===== config.mk =====
export PLATFORM = asap7
export DESIGN_NAME = mux4_serializer
export DESIGN_NICKNAME = d
export VERILOG_FILES = /design/src/rtl/mux4_ser_pkg.sv /design/src/rtl/mux4_serializer_hold_counter.sv /design/src/rtl/mux4_serializer.sv
export SDC_FILE = /design/constraint.sdc
export NUM_CORES = 1
export LEC_CHECK = 0
export BUFFER_PORTS_ARGS = -buffer_cell BUFx2_ASAP7_75t_R
export CORE_MARGIN = 1
export CORE_UTILIZATION = 35
export CORNER = TC
export CTS_BUF_LIST = BUFx2_ASAP7_75t_R
export CTS_CLUSTER_DIAMETER = 40
export CTS_CLUSTER_SIZE = 20
export DETAILED_ROUTE_END_ITERATION = 10
export PLACE_DENSITY = 0.65
export SLEW_MARGIN = 20
export SYNTH_ARGS = -nofsm -noshare
export SYNTH_HDL_FRONTEND = slang
export SYNTH_SLANG_ARGS = --single-unit

===== constraint.sdc =====
# times in ps, capacitances in fF
create_clock -name clk -period 260 [get_ports clk]
set_input_delay 13 -clock clk [delete_from_list [all_inputs] [get_ports clk]]
set_output_delay 13 -clock clk [all_outputs]
set_load 2 [all_outputs]

===== src/rtl/mux4_ser_pkg.sv =====
`default_nettype none
// ============================================================================
// Module      : mux4_ser_pkg
// Description : Shared types and helpers for the mux4_serializer block:
//               frame state encoding, step count and hold-counter width.
// Revision    : 1.0 - initial release
// ============================================================================
package mux4_ser_pkg;

   // Frame sequencer states; PARITY is only reachable with MUX4_SER_PARITY_EN
   typedef enum logic [1:0] {
      ST_IDLE   = 2'd0,
      ST_SHIFT  = 2'd1,
      ST_PARITY = 2'd2
   } state_e;

   // One step per mux data input
   localparam int NUM_STEPS = 4;

   // Width of a modulo-hold counter; never narrower than one bit
   function automatic int hold_cnt_width(input int hold);
      return (hold <= 1) ? 1 : $clog2(hold);
   endfunction

endpackage : mux4_ser_pkg
`default_nettype wire


===== src/rtl/mux4_serializer_hold_counter.sv =====
`default_nettype none
// ============================================================================
// Module      : hold_counter
// Description : Modulo-HOLD_CYCLES counter with synchronous clear. Reports
//               terminal count for the current cycle and for the next one so
//               the parent can register frame strobes one cycle ahead.
// Revision    : 1.0 - initial release
// ============================================================================
module hold_counter
   import mux4_ser_pkg::*;
#(
   parameter int HOLD_CYCLES = 1
)(
   input  logic clk,
   input  logic rst,
   input  logic clr,
   input  logic en,
   output logic tc,
   output logic tc_next
);

   localparam int              c_width = hold_cnt_width(HOLD_CYCLES);
   localparam logic [c_width-1:0] c_max = c_width'(HOLD_CYCLES - 1);

   logic [c_width-1:0] cnt_q;
   logic [c_width-1:0] cnt_d;

   // Next count: clear wins, otherwise wrap at the terminal value
   always_comb begin
      cnt_d = cnt_q;
      if (clr) begin
         cnt_d = '0;
      end else if (en) begin
         cnt_d = (cnt_q == c_max) ? '0 : cnt_q + c_width'(1);
      end
   end

   // Count register
   always_ff @(posedge clk) begin
      if (rst) begin
         cnt_q <= '0;
      end else begin
         cnt_q <= cnt_d;
      end
   end

   assign tc      = (cnt_q == c_max);
   assign tc_next = (cnt_d == c_max);

endmodule : hold_counter
`default_nettype wire


===== src/rtl/mux4_serializer.sv =====
`default_nettype none
// ============================================================================
// Module      : mux4_serializer
// Description : Accepts a 4-bit word over valid/ready, presents it on the four
//               data inputs of a 4:1 mux and steps the select 00..11 (each
//               held HOLD_CYCLES cycles) so the mux emits the word LSB first.
//               Optional macro MUX4_SER_PARITY_EN appends an even-parity step
//               and adds the parity_out port.
// Revision    : 1.0 - initial release
// ============================================================================
module mux4_serializer
   import mux4_ser_pkg::*;
#(
   parameter int         HOLD_CYCLES = 1,
   parameter logic [1:0] IDLE_SEL    = 2'b00
)(
   input  logic       clk,
   input  logic       rst,
   input  logic       in_valid,
   output logic       in_ready,
   input  logic [3:0] in_data,
   output logic       data1,
   output logic       data2,
   output logic       data3,
   output logic       data4,
   output logic [1:0] sel,
   output logic       out_valid,
   output logic       out_last,
   output logic       busy
`ifdef MUX4_SER_PARITY_EN
   ,
   output logic       parity_out
`endif
);

   localparam logic [1:0] c_last_step = 2'(NUM_STEPS - 1);

   state_e     state_q, state_d;
   logic [1:0] step_q, step_d;
   logic [3:0] data_q, data_d;
   logic [1:0] sel_q, sel_d;
   logic       busy_q, busy_d;
   logic       out_last_q, out_last_d;
   logic       parity_q, parity_d;

   logic       w_cnt_clr;
   logic       w_cnt_en;
   logic       w_cnt_tc;
   logic       w_cnt_tc_next;
   logic       w_last_step;
   logic       w_frame_end;
   logic       w_accept;

   hold_counter #(
      .HOLD_CYCLES (HOLD_CYCLES)
   ) u_hold_counter (
      .clk     (clk),
      .rst     (rst),
      .clr     (w_cnt_clr),
      .en      (w_cnt_en),
      .tc      (w_cnt_tc),
      .tc_next (w_cnt_tc_next)
   );

   assign w_last_step = (step_q == c_last_step);

`ifdef MUX4_SER_PARITY_EN
   assign w_frame_end = (state_q == ST_PARITY) && w_cnt_tc;
`else
   assign w_frame_end = (state_q == ST_SHIFT) && w_last_step && w_cnt_tc;
`endif

   // Ready depends only on state and counter, so it cannot loop through in_valid
   assign in_ready = !rst && ((state_q == ST_IDLE) || w_frame_end);
   assign w_accept = in_valid && in_ready;

   // Next-state and next-output decode; outputs are computed from the next
   // state so every strobe leaves the block from a flop
   always_comb begin
      state_d   = state_q;
      step_d    = step_q;
      w_cnt_clr = 1'b0;
      w_cnt_en  = 1'b0;
      data_d    = w_accept ? in_data : data_q;

      case (state_q)
         ST_IDLE: begin
            if (w_accept) begin
               state_d   = ST_SHIFT;
               step_d    = 2'd0;
               w_cnt_clr = 1'b1;
            end
         end
         ST_SHIFT: begin
            w_cnt_en = 1'b1;
            if (w_cnt_tc) begin
               step_d = step_q + 2'd1;
               if (w_last_step) begin
`ifdef MUX4_SER_PARITY_EN
                  state_d = ST_PARITY;
`else
                  // Back-to-back accept restarts at step 0 with no idle gap
                  if (w_accept) begin
                     state_d   = ST_SHIFT;
                     step_d    = 2'd0;
                     w_cnt_clr = 1'b1;
                  end else begin
                     state_d = ST_IDLE;
                  end
`endif
               end
            end
         end
`ifdef MUX4_SER_PARITY_EN
         ST_PARITY: begin
            w_cnt_en = 1'b1;
            if (w_cnt_tc) begin
               step_d = 2'd0;
               if (w_accept) begin
                  state_d   = ST_SHIFT;
                  w_cnt_clr = 1'b1;
               end else begin
                  state_d = ST_IDLE;
               end
            end
         end
`endif
         default: begin
            state_d = ST_IDLE;
         end
      endcase

      busy_d     = (state_d != ST_IDLE);
      sel_d      = IDLE_SEL;
      out_last_d = 1'b0;
      parity_d   = 1'b0;
      if (state_d == ST_SHIFT) begin
         sel_d = step_d;
`ifndef MUX4_SER_PARITY_EN
         out_last_d = (step_d == c_last_step) && w_cnt_tc_next;
`endif
      end
`ifdef MUX4_SER_PARITY_EN
      if (state_d == ST_PARITY) begin
         sel_d      = 2'b11;
         out_last_d = w_cnt_tc_next;
         parity_d   = ^data_d;
      end
`endif
   end

   // State and output registers
   always_ff @(posedge clk) begin
      if (rst) begin
         state_q    <= ST_IDLE;
         step_q     <= 2'd0;
         data_q     <= 4'd0;
         sel_q      <= IDLE_SEL;
         busy_q     <= 1'b0;
         out_last_q <= 1'b0;
         parity_q   <= 1'b0;
      end else begin
         state_q    <= state_d;
         step_q     <= step_d;
         data_q     <= data_d;
         sel_q      <= sel_d;
         busy_q     <= busy_d;
         out_last_q <= out_last_d;
         parity_q   <= parity_d;
      end
   end

   assign data1     = data_q[0];
   assign data2     = data_q[1];
   assign data3     = data_q[2];
   assign data4     = data_q[3];
   assign sel       = sel_q;
   assign busy      = busy_q;
   assign out_valid = busy_q;
   assign out_last  = out_last_q;

`ifdef MUX4_SER_PARITY_EN
   assign parity_out = parity_q;
`else
   // Parity flop stays constant 0 in this build and is optimised away
   logic w_unused_parity;
   assign w_unused_parity = parity_q;
`endif

endmodule : mux4_serializer
`default_nettype wire


===== asap7_excerpts/config.mk =====
# Excerpt of asap7/config.mk
# A value set with ?= is a default, which the design's own settings replace.
export DONT_USE_CELLS          = *x1p*_ASAP7* *xp*_ASAP7*
export DONT_USE_CELLS          += SDF* ICG*
export PLACE_DENSITY ?= 0.60
export MIN_ROUTING_LAYER       ?= M2
export MIN_CLK_ROUTING_LAYER   ?= M4
export MAX_ROUTING_LAYER       ?= M7

===== asap7_excerpts/tech.lef =====
# Excerpt of asap7/lef/asap7_tech_1x_201209.lef
LAYER M2
  TYPE ROUTING ;
  DIRECTION HORIZONTAL ;
  WIDTH 0.018 ;
  PITCH 0.045 0.036 ;
END M2
LAYER M3
  TYPE ROUTING ;
  DIRECTION VERTICAL ;
  PITCH 0.036 ;
  WIDTH 0.018 ;
END M3
LAYER M4
  TYPE ROUTING ;
  DIRECTION HORIZONTAL ;
  PITCH 0.048 ;
  WIDTH 0.024 ;
END M4
LAYER M5
  TYPE ROUTING ;
  DIRECTION VERTICAL ;
  PITCH 0.048 ;
  WIDTH 0.024 ;
END M5
LAYER M6
  TYPE ROUTING ;
  DIRECTION HORIZONTAL ;
  PITCH 0.064 ;
  WIDTH 0.032 ;
END M6
LAYER M7
  TYPE ROUTING ;
  DIRECTION VERTICAL ;
  PITCH 0.064 ;
  WIDTH 0.032 ;
  TYPE ROUTING ;
  DIRECTION VERTICAL ;
END M7
# Excerpt of asap7/lef/asap7sc7p5t_28_R_1x_220121a.lef
SITE asap7sc7p5t
  CLASS CORE ;
  SIZE 0.054 BY 0.270 ;
END asap7sc7p5t

===== asap7_excerpts/setRC.tcl =====
# Excerpt of asap7/setRC.tcl
# Resistance in kohm and capacitance in fF, per um of wire. Final timing uses extracted values instead.
set_layer_rc -layer M2 -resistance 4.62311E-02 -capacitance 1.84542E-01
set_layer_rc -layer M3 -resistance 3.63251E-02 -capacitance 1.53955E-01
set_layer_rc -layer M4 -resistance 2.03083E-02 -capacitance 1.89434E-01
set_layer_rc -layer M5 -resistance 1.93005E-02 -capacitance 1.71593E-01
set_layer_rc -layer M6 -resistance 1.18619E-02 -capacitance 1.76146E-01
set_layer_rc -layer M7 -resistance 1.25311E-02 -capacitance 1.47030E-01
set_wire_rc -signal -resistance 3.23151E-02 -capacitance 1.73323E-01
set_wire_rc -clock -resistance 5.13971E-02 -capacitance 1.44549E-01

===== asap7_excerpts/cells.lib =====
/* An excerpt, not the whole library; the values are those that the flow read. Cells: for some kinds
   of gate, the type with the most total area after synthesis of the first run. It also covers part
   of the worst setup path after synthesis of the first run. Delay tables are given for some arcs of
   that path. Of an arc's conditions, only those that set its delay on the path are kept. Units and
   nominal conditions, the same in each file, are given once. Other cells, attributes and tables are
   omitted. */
/* asap7/lib/NLDM/asap7sc7p5t_AO_RVT_TT_nldm_211120.lib.gz */
library (asap7sc7p5t_AO_RVT_TT_nldm_211120) {
  delay_model : table_lookup;
  capacitive_load_unit (1,ff);
  leakage_power_unit : "1pW";
  time_unit : "1ps";
  voltage_unit : "1V";
  input_threshold_pct_fall : 50;
  input_threshold_pct_rise : 50;
  nom_temperature : 25;
  nom_voltage : 0.7;
  output_threshold_pct_fall : 50;
  output_threshold_pct_rise : 50;
  slew_lower_threshold_pct_fall : 10;
  slew_lower_threshold_pct_rise : 10;
  slew_upper_threshold_pct_fall : 90;
  slew_upper_threshold_pct_rise : 90;
  operating_conditions (PVT_0P7V_25C) {
    process : 1;
    temperature : 25;
    voltage : 0.7;
  }
  lu_table_template (delay_template_7x7_x1) {
    variable_1 : input_net_transition;
    variable_2 : total_output_net_capacitance;
  }
  cell (AO21x1_ASAP7_75t_R) {
    area : 0.08748;
    leakage_power () {
      value : 121.333;
    }
    pin (Y) {
      direction : output;
      function : "(A1 * A2) + (B)";
      max_capacitance : 46.08;
      timing () {
        related_pin : "A2";
        timing_sense : positive_unate;
        timing_type : combinational;
        cell_rise (delay_template_7x7_x1) {
          index_1 ("5, 10, 20, 40, 80, 160, 320");
          index_2 ("0.72, 1.44, 2.88, 5.76, 11.52, 23.04, 46.08");
          values ( \
            "16.8038, 20.1051, 26.1078, 37.6107, 60.3662, 105.754, 196.461", \
            "18.3292, 21.6238, 27.6304, 39.1432, 61.905, 107.305, 198.041", \
            "21.2231, 24.5057, 30.5382, 42.0399, 64.8235, 110.225, 200.943", \
            "25.2341, 28.6033, 34.7902, 46.37, 69.168, 114.581, 205.303", \
            "30.7877, 34.2057, 40.339, 51.9906, 75.0325, 120.461, 211.18", \
            "38.0617, 41.5957, 47.7751, 59.34, 82.2048, 127.989, 218.891", \
            "47.2921, 51.3045, 57.6855, 69.2553, 92.0466, 137.555, 229.176" \
          );
        }
      }
    }
    pin (A1) {
      direction : input;
      capacitance : 0.556025;
    }
    pin (A2) {
      direction : input;
      capacitance : 0.57002;
    }
    pin (B) {
      direction : input;
      capacitance : 0.570737;
    }
  }
}
/* asap7/lib/NLDM/asap7sc7p5t_INVBUF_RVT_TT_nldm_220122.lib.gz */
library (asap7sc7p5t_INVBUF_RVT_TT_nldm_211120) {
  cell (INVx1_ASAP7_75t_R) {
    area : 0.04374;
    leakage_power () {
      value : 51.1588;
    }
    pin (Y) {
      direction : output;
      function : "!A";
      max_capacitance : 46.08;
    }
    pin (A) {
      direction : input;
      capacitance : 0.619928;
    }
  }
}
/* asap7/lib/NLDM/asap7sc7p5t_OA_RVT_TT_nldm_211120.lib.gz */
library (asap7sc7p5t_OA_RVT_TT_nldm_211120) {
  lu_table_template (delay_template_7x7_x1) {
    variable_1 : input_net_transition;
    variable_2 : total_output_net_capacitance;
  }
  cell (OA211x2_ASAP7_75t_R) {
    area : 0.11664;
    leakage_power () {
      value : 158.446;
    }
    pin (Y) {
      direction : output;
      function : "(A1 * B * C) + (A2 * B * C)";
      max_capacitance : 92.16;
      timing () {
        related_pin : "B";
        timing_sense : positive_unate;
        timing_type : combinational;
        when : "(A1 * !A2 * C)";
        cell_rise (delay_template_7x7_x1) {
          index_1 ("5, 10, 20, 40, 80, 160, 320");
          index_2 ("1.44, 2.88, 5.76, 11.52, 23.04, 46.08, 92.16");
          values ( \
            "26.8818, 31.0281, 37.9467, 50.1632, 73.3095, 118.95, 209.947", \
            "28.1596, 32.3016, 39.224, 51.4423, 74.5994, 120.24, 211.237", \
            "30.5514, 34.6914, 41.607, 53.8302, 76.9886, 122.632, 213.629", \
            "35.2752, 39.3389, 46.2939, 58.5393, 81.6918, 127.335, 218.341", \
            "41.9264, 46.1961, 53.2508, 65.6439, 88.9359, 134.556, 225.561", \
            "51.2386, 55.7007, 62.8966, 75.3575, 98.6888, 144.629, 235.633", \
            "61.6495, 66.6284, 74.2375, 86.9493, 110.284, 155.894, 247.075" \
          );
        }
      }
    }
    pin (A1) {
      direction : input;
      capacitance : 0.488092;
    }
    pin (A2) {
      direction : input;
      capacitance : 0.516908;
    }
    pin (B) {
      direction : input;
      capacitance : 0.393812;
    }
    pin (C) {
      direction : input;
      capacitance : 0.404454;
    }
  }
}
/* asap7/lib/NLDM/asap7sc7p5t_SEQ_RVT_TT_nldm_220123.lib */
library (asap7sc7p5t_SEQ_RVT_TT_nldm_220123) {
  lu_table_template (delay_template_7x7) {
    variable_1 : input_net_transition;
    variable_2 : total_output_net_capacitance;
  }
  cell (DFFHQNx1_ASAP7_75t_R) {
    area : 0.2916;
    leakage_power () {
      value : 229.737;
    }
    pin (QN) {
      direction : output;
      function : "IQN";
      max_capacitance : 46.08;
      timing () {
        related_pin : "CLK";
        timing_sense : non_unate;
        timing_type : rising_edge;
        cell_fall (delay_template_7x7) {
          index_1 ("5, 10, 20, 40, 80, 160, 320");
          index_2 ("0.72, 1.44, 2.88, 5.76, 11.52, 23.04, 46.08");
          values ( \
            "45.3965, 50.6291, 58.9449, 71.3712, 92.0028, 130.155, 205.035", \
            "47.1353, 52.3665, 60.6831, 73.1098, 93.7363, 131.906, 206.78", \
            "50.4067, 55.6394, 63.9543, 76.3841, 97.0178, 135.181, 210.049", \
            "56.0443, 61.2689, 69.5821, 82.014, 102.663, 140.816, 215.688", \
            "63.7522, 69.0054, 77.3232, 89.7627, 110.403, 148.556, 223.446", \
            "74.2208, 79.4393, 87.7537, 100.194, 120.85, 159.017, 233.905", \
            "88.24, 93.4425, 101.744, 114.199, 134.848, 173.039, 247.907" \
          );
        }
      }
    }
    pin (CLK) {
      direction : input;
      capacitance : 0.474736;
    }
    pin (D) {
      direction : input;
      capacitance : 0.558822;
    }
    ff (IQN,IQNN) {
      clocked_on : "CLK";
      next_state : "!D";
    }
  }
}
/* asap7/lib/NLDM/asap7sc7p5t_SIMPLE_RVT_TT_nldm_211120.lib.gz */
library (asap7sc7p5t_SIMPLE_RVT_TT_nldm_211120) {
  cell (OR3x1_ASAP7_75t_R) {
    area : 0.08748;
    leakage_power () {
      value : 98.7865;
    }
    pin (Y) {
      direction : output;
      function : "(A) + (B) + (C)";
      max_capacitance : 46.08;
    }
    pin (A) {
      direction : input;
      capacitance : 0.591509;
    }
    pin (B) {
      direction : input;
      capacitance : 0.553062;
    }
    pin (C) {
      direction : input;
      capacitance : 0.553348;
    }
  }
}

### Yosys cells after proc, flatten, opt, wreduce, memory -nomap -nowiden

Index checks and enable logic that the tools add are counted.

| word-level totals | value |
|---|---|
| bits in registers | 13 |
| input port bits | 7 |
| output and inout bits | 10 |
| word-level logic and storage cells | 44 |

| operators by class | value |
|---|---|
| mux-type cells | 18 |
| $add $sub $neg | 2 |
| reduce and logical (&&, ||, !) cells | 10 |
| bitwise logic cells | 3 |
| equality and inequality tests | 4 |

Operators with widths:

| cell | count |
|---|---|
| $mux W2 | 7 |
| $mux W1 | 8 |
| $pmux W2 S2 | 2 |
| $logic_and A1 B1 Y1 | 5 |
| $eq A2 B1 Y1 const B | 2 |
| $eq A2 B2 Y1 const B | 2 |
| $not A1 Y1 | 3 |
| $add A2 B1 Y2 const B | 1 |
| $logic_not A2 Y1 | 1 |
| $pmux W1 S2 | 1 |
| $reduce_bool A2 Y1 | 1 |
| $reduce_or A2 Y1 | 1 |
| $add A1 B1 Y1 const B | 1 |
| $logic_not A1 Y1 | 1 |
| $logic_or A1 B1 Y1 | 1 |

### Depth between registers and ports, before layout

Gate-level depths: netlist of the first run.

| logic depth | value |
|---|---|
| word-level depth | 13 |
| depth in mapped cells | 4 |
| depth with buffers taken out | 4 |

### By module

Synthesis of the first run repeated with hierarchy kept, for this count alone.

| unflattened totals | value |
|---|---|
| cells, all modules | 52 |
| area, all modules | 6.896 µm² |

Modules (own cells, without submodules):

| module | cells each | instances | area each (µm²) | sequential area each (µm²) |
|---|---|---|---|---|
| mux4_serializer | 49 | 1 | 6.357 | 2.916 |
| hold_counter | 3 | 1 | 0.539 | 0.292 |

### Least setup slack after synthesis of the first run

Ideal clock, no wire load.

| timing path | value |
|---|---|
| path kind | reg-to-reg |
| from | register step_q[0] |
| to | register data_q[0] |
| required time | 239.9 ps |
| period minus slack after synthesis | 175.7 ps |
| buffers on the path | 0 |
| path slack | 84.3 ps |
| setup time | 20.1 ps |
| data arrival time | 155.6 ps |
| cell stages (with the launch flop) | 5 |
| cells stage by stage | DFFHQNx1 -> INVx1 -> AO31x2 -> AO21x1 -> OA211x2 |

| on the way | value |
|---|---|
| word-level cells in the longest chain between the ends | 6 |

Ends and longest elaborated chain:

| what | line | text |
|---|---|---|
| from (decl) | mux4_serializer.sv:39 | `logic [1:0] step_q, step_d;` |
| from (signal assigned) | mux4_serializer.sv:164 | `step_q <= step_d;` |
| $eq A2 B2 Y1 | mux4_serializer.sv:65 | `assign w_last_step = (step_q == c_last_step);` |
| $logic_and A1 B1 Y1 (2 in a row) | mux4_serializer.sv:70 | `assign w_frame_end = (state_q == ST_SHIFT) && w_last_step && w_cnt_tc;` |
| $logic_or A1 B1 Y1 | mux4_serializer.sv:74 | `assign in_ready = !rst && ((state_q == ST_IDLE) \|\| w_frame_end);` |
| $logic_and A1 B1 Y1 | mux4_serializer.sv:74 |  |
| $logic_and A1 B1 Y1 | mux4_serializer.sv:75 | `assign w_accept = in_valid && in_ready;` |
| to (signal assigned) | mux4_serializer.sv:165 | `data_q <= data_d;` |
| to (decl) | mux4_serializer.sv:40 | `logic [3:0] data_q, data_d;` |

No other way between the ends.
A chain may end at the register's enable or synchronous reset.

### Cells and area after synthesis of the first run, for the excerpt's cell types

Instances and area:

| cell | count | total area (µm²) |
|---|---|---|
| DFFHQNx1 | 11 | 3.208 |
| INVx1 | 14 | 0.612 |
| OA211x2 | 4 | 0.467 |
| AO21x1 | 4 | 0.350 |
| OR3x1 | 3 | 0.262 |
| types not in the excerpt (13) | 19 | 1.983 |
| all cells | 55 | 6.882 |

### Slew, load and delay along the worst setup path after synthesis of the first run

Ideal clock, no wire load.

| launch | value |
|---|---|
| path kind | reg-to-reg |
| launch clock arrival | 0.0 ps |

Arcs:

| cell | timing arc | edge in and out | input slew (ps) | output load (fF) | arc delay (ps) | arrival at the output (ps) |
|---|---|---|---|---|---|---|
| DFFHQNx1 | CLK -> QN | rise -> fall | 0.0 | 1.54 | 49.5 | 49.5 |
| INVx1 | A -> Y | fall -> rise | 25.6 | 3.24 | 24.6 | 74.0 |
| AO31x2 | A2 -> Y | rise -> rise | 33.3 | 4.76 | 35.1 | 109.1 |
| AO21x1 | A2 -> Y | rise -> rise | 27.0 | 0.39 | 21.1 | 130.3 |
| OA211x2 | B -> Y | rise -> rise | 8.7 | 0.56 | 25.3 | 155.6 |

| end of the path | value |
|---|---|
| data arrival time | 155.6 ps |
| required time | 239.9 ps |
| path slack | 84.3 ps |

==> results of run 1 <==
[logic make-up (layout without fill, tap and decap cells)]
family	after synthesis	after routing	share of synthesized area, %
AND/OR/NAND/NOR	11	11	14.4
buffers and inverters	19	37	14.8
AO/OA/AOI/OAI	13	13	21.8
XOR/XNOR	1	1	2.33
flip-flops	11	11	46.6
[power groups by stage]
| stage | registers [mW] | logic, mW | clock network (mW) |
|---|---|---|---|
| after floorplan | 0.0559 | 0.0142 | 0 |
| after global placement | 0.0565 | 0.0180 | 0 |
| after detailed placement | 0.0566 | 0.0182 | 0 |
| after CTS | 0.0546 | 0.0184 | 0.0328 |
| after global routing | 0.0547 | 0.0192 | 0.0347 |
| final | 0.0546 | 0.0182 | 0.0320 |
[worst max-delay path by stage]
stage,end,cells past startpoint,startpoint,slack (ps)
4_1_cts,in_ready,3,busy,32
3_3_place_gp,data_q[1],3,busy,72
5_1_grt,in_ready,3,busy,24
6_report,in_ready,3,busy,33
3_5_place_dp,data_q[0],3,busy,70
2_1_floorplan,data_q[0],4,step_q[0],84
[cells in the final DEF (no fill, tap or decap)]
| cell type | count |
|---|---|
| BUFx2 | 21 |
| INVx1 | 14 |
| DFFHQNx1 | 11 |
| AO21x1 | 4 |
| OA211x2 | 4 |
| AOI21x1 | 3 |
| OR3x1 | 3 |
| INVx2 | 2 |
| OR4x1 | 2 |
| AND3x1 | 2 |
| AO31x2 | 1 |
| AND2x2 | 1 |
| XOR2x2 | 1 |
| OR2x2 | 1 |
| NOR2x1 | 1 |
| OA21x2 | 1 |
| NAND2x1 | 1 |
[metal layers]
metal	wire length [um]	share of wire, %	track usage, %
M2	44	39	7.73
M3	47	42	6.28
M4	13	12	1.92
M5	7	6.3	2.69
M6	0	0	0
M7	0	0	0
[registers in the layout (all words and copies together), names as in the netlist]
register,cells
busy,1
data_q,4
out_last,1
sel,2
step_q,2
u_hold_counter.cnt_q,1
[area by class of cell]
class,count,share of cell area [%]
clock buffers,4,3.22
inverters,16,8.05
multi-input cells,25,29.3
flip-flops and latches,11,35.4
well taps,32,10.3
repair buffers,17,13.7
[stage by stage]
stage / utilization [%] / area (um^2) / std cells / power (mW) / setup slack [ps]
floorplan: - / 6.88 / 55 / 0.0700 / 84.3
global placement: 46.0 / 8.69 / 100 / 0.0745 / 71.9
detailed placement: 46.0 / 8.69 / 100 / 0.0747 / 69.9
CTS: 47.9 / 9.05 / 105 / 0.106 / 31.8
global route: 47.9 / 9.05 / 105 / 0.109 / 24.3
finish: 47.9 / 9.05 / 105 / 0.105 / 33.5
[critical path: cells and delay by family, from the launching register on]
kind	cells	cell delay (ps)
flops	1	78
compound gates	1	49
simple gates	1	25
buf+inv	1	20
[repair_timing]
action,4_1_cts,5_1_grt
endpoints found under the setup margin,0,0
gates resized for setup,0,0
endpoints found under the hold margin,2,0
hold buffers,1,0
==> metrics, run 1 <==
Synth Flop Type=DFFHQNx1; Worst Path Arrival=214 ps; gpl congestion=0.460; power share of the combinational group=17.4%; most common cell in the netlist=INVx1; WL final=112 um; Psw=27.0 uW; Least-Margin Pin Slew=63.0 ps; Root Buffer=BUFx2; DR vias=491; Remaining DRCs=0; Total GRT Usage=3.72%; TritonCTS clock tree=done; crit-path cells=AO31x2, AND2x2, BUFx2; Synth Net Count=62; grt total ovfl=0; number of max-cap violations=0; Clock Skews=2.31 ps; Mean Syn Cell Area=0.125 um^2; Max Freq=4410 MHz; Worst path slowest cell=DFFHQNx1; DR WL/cell=1.07 um; Reg area=3.21 um^2; post-route ant nets=0; synth warn=1; clk slew on worst S/H paths=21 ps; R2R cell count=3; Finish-stage setup viols=0; TritonCTS buffer count=3; die area=41.4 um^2; number of vias per cell=4.68; drt pass-1 iters=2; min cycle time layout=227 ps; worst hold path type=input port to flip-flop; post-synthesis cell type count=18; post-CTS setup buffer count=0; WHS Path Cells=2; worst r2r src=busy; Synth area leader=DFFHQNx1; DIE HEIGHT=6.43 um; Clk pwr share=30.5%; Core Box Area=18.9 um^2; Max Buffers Root-to-Sink=2; port buffer count=16; die width=6.43 um; part of the power in registers=52.1%; synthesis-to-finish area growth=31.6%; RSZ-0062 raised after global routing=false; Pint=77.8 uW; share of cells above drive strength 1=43.8%; Final Hold Fails=0; hold_sp=in_data[3]; area of the multi-input gates=2.65 um^2; Placement Rows=16; clock sinks=11; Hold Slack=3.43 ps; switch share=25.7%; final count of pins violating max slew=0; Cell Area, Synth=6.88 um^2; Layout fillers=101; Cells after Synth=55; register area share after synthesis=46.6%; Post-DP HPWL=93 um; Worst-Skew Late Latency=40 ps; Post-synth top cells=INVx1 (14), DFFHQNx1 (11), AO21x1 (4), OA211x2 (4); Slew HR=80.3%; n_diodes=0; I/O pin count=17; critical path startpoint category=flip-flop; Lkg Pwr=7.10 nW; post-synth top area share=46.6%; Synth area leaders=DFFHQNx1 (47%), INVx1 (8.9%), OA211x2 (6.8%); critical path data required time=247 ps; async set-reset flop share out of synthesis=0%; synthesized flop and latch total=11; maximum number of pins on one net before global-route repair=9; setup_tns=0 ps; First DRT Iteration DRCs=16; Initial Util=36.4%; Tcrit/Tclk final=87.1%; maximum VDD drop=2.74 mV; vias in the first global route=469; hold-critical path endpoint=data_q[3]; R2R Path End=data_q[2]; Critical Path Sink Type=primary output; crit-path max FO=7; status=complete, no violations; PwrDens=11600 nW/um^2; H-tree depth=1; first-pass GRT wire length=188 um; Worst path max stage delay=78 ps; nets=81; Setup Crit Path Kind=flip-flop to primary output; Reg2Reg Setup Slack=72 ps
Power figures use the tool's default switching activity.
==> inputs of run 2 (changes only) <==
--- a/config.mk
+++ b/config.mk
@@ -13,6 +13,7 @@
 export CTS_CLUSTER_DIAMETER = 40
 export CTS_CLUSTER_SIZE = 20
 export DETAILED_ROUTE_END_ITERATION = 10
+export GPL_TIMING_DRIVEN = 0
 export PLACE_DENSITY = 0.65
 export SLEW_MARGIN = 20
 export SYNTH_ARGS = -nofsm -noshare
==> metrics, run 2 (synthesis results as in run 1) <==
status=complete, no violations; R2R cell count=4; DR top layer=M5; die area=41.4 um^2; Reg2Reg Setup Slack=73 ps; H-tree depth=1; post-CTS setup buffer count=0; port buffer count=15; DR WL/cell=1.09 um; Reg area=3.21 um^2; Max Buffers Root-to-Sink=2; M3 WL=51 um; utilization after layout=49.1%; Total GRT Usage=3.82%; clk slew on worst S/H paths=22 ps; Hold Slack=2.67 ps; DR vias=505; Clock Skews=2.72 ps; most frequent cells in the layout=BUFx2 (22), INVx1 (14), DFFHQNx1 (11); maximum VDD drop=2.59 mV; grt total ovfl=0; First DRT Iteration DRCs=6; Tcrit/Tclk final=86.4%; Root Buffer=BUFx2; wl on M2=52 um; Worst Path Arrival=212 ps; worst r2r src=u_hold_counter.cnt_q; WL final=117 um; Initial Util=36.4%; Slew HR=83.5%; number of vias per cell=4.72; Least-Margin Pin Slew=52.9 ps; TritonCTS buffer count=3; die width=6.43 um; Worst path slowest cell=DFFHQNx1; Worst-Skew Late Latency=40 ps; Lkg Pwr=7.41 nW; Setup WS post-layout=35.3 ps; Reg with most FFs=data_q; Setup Crit Path Kind=flip-flop to primary output; Final Hold Fails=0; RSZ-0062 raised after global routing=false; critical path data required time=247 ps; clock sinks=11; number of max-cap violations=0; Core Box Area=18.9 um^2; PwrDens=11500 nW/um^2; Pwr Total=107 uW; Remaining DRCs=0; I/O pin count=17; post-route ant nets=0; Placement Rows=16; worst hold path type=input port to flip-flop; Finish-stage setup viols=0; maximum number of pins on one net before global-route repair=9; Post-DP HPWL=94.1 um; critical path startpoint category=flip-flop; pre-CTS WS=73.8 ps; area of the multi-input gates=2.65 um^2; crit-path max FO=7; TritonCTS clock tree=done; min cycle time layout=225 ps; max reg flops=4; drt pass-1 iters=2; crit-path cells=INVx1, AO31x2, AND2x2, BUFx2; Max Freq=4450 MHz; first-pass GRT wire length=201 um; synthesis-to-finish area growth=34.7%; Worst Setup SP=step_q[0]; share of cells above drive strength 1=45.3%; Layout fillers=123; vias in the first global route=486; crit path to=in_ready; Critical Path Sink Type=primary output; commonest non-fill, non-tap cell in the layout=BUFx2; n_diodes=0; nets=83; final count of pins violating max slew=0; routed wl M4=8 um; Worst path max stage delay=59 ps; setup_tns=0 ps; gpl congestion=0.470; DIE HEIGHT=6.43 um; R2R Path End=out_last
run 2: changes by cell type in the layout (fill, tap and decap cells not counted), sizes merged:
cell | before | now
BUF | 21 | 23
run 2: area by class of cell:
class                           count  share of cell area (%)
Inverter                           16                    7.86
Sequential cell                    11                    34.6
Tap cell                           32                    10.1
Multi-Input combinational cell     25                    28.6
Clock buffer                        4                    3.14
Buffer                              3                    3.14
Timing Repair Buffer               16                    12.6
run 2: stage by stage:
stage	instance area, um^2	instances
after floorplan	6.88	55
after global placement	8.91	102
after detailed placement	8.91	102
after CTS	9.27	107
after global routing	9.27	107
final	9.27	107
run 2: how the worst min path moves through the flow:
stage | start | to | slack (ps) | cells past startpoint
after floorplan | rst | busy | 8 | 1
after global placement | rst | step_q[1] | 35 | 2
after detailed placement | rst | busy | 35 | 2
after CTS | in_data[1] | data_q[1] | 3 | 2
after global routing | in_data[3] | data_q[3] | 0.5 | 2
final | in_data[1] | data_q[1] | 3 | 2
run 2: layer usage:
layer,GRT usage (%),vias up
M1,-,212
M2,8.04,261
M3,7.27,24
M4,1.52,8
M5,1.97,0
M6,0,0
M7,0,-
run 2: repair_timing:
| item | CTS | global route |
|---|---|---|
| hold endpoints to repair | 2 | 0 |
| resized for setup | 0 | 0 |
| hold buffers | 1 | 0 |
run 2: critical path: cells and delay by family, from the launching register on:
kind	cells	cell delay [ps]
buffers and inverters	2	48
AND/OR/NAND/NOR	1	25
flip-flops	1	59
AO/OA/AOI/OAI	1	38
run 2: power breakdown:
group	leakage, nW	internal (mW)	switching [mW]
logic	4.67	0.0101	0.00994
clock network	0.273	0.0156	0.0168
registers	2.46	0.0531	0.00102
total	7.41	0.0788	0.0277
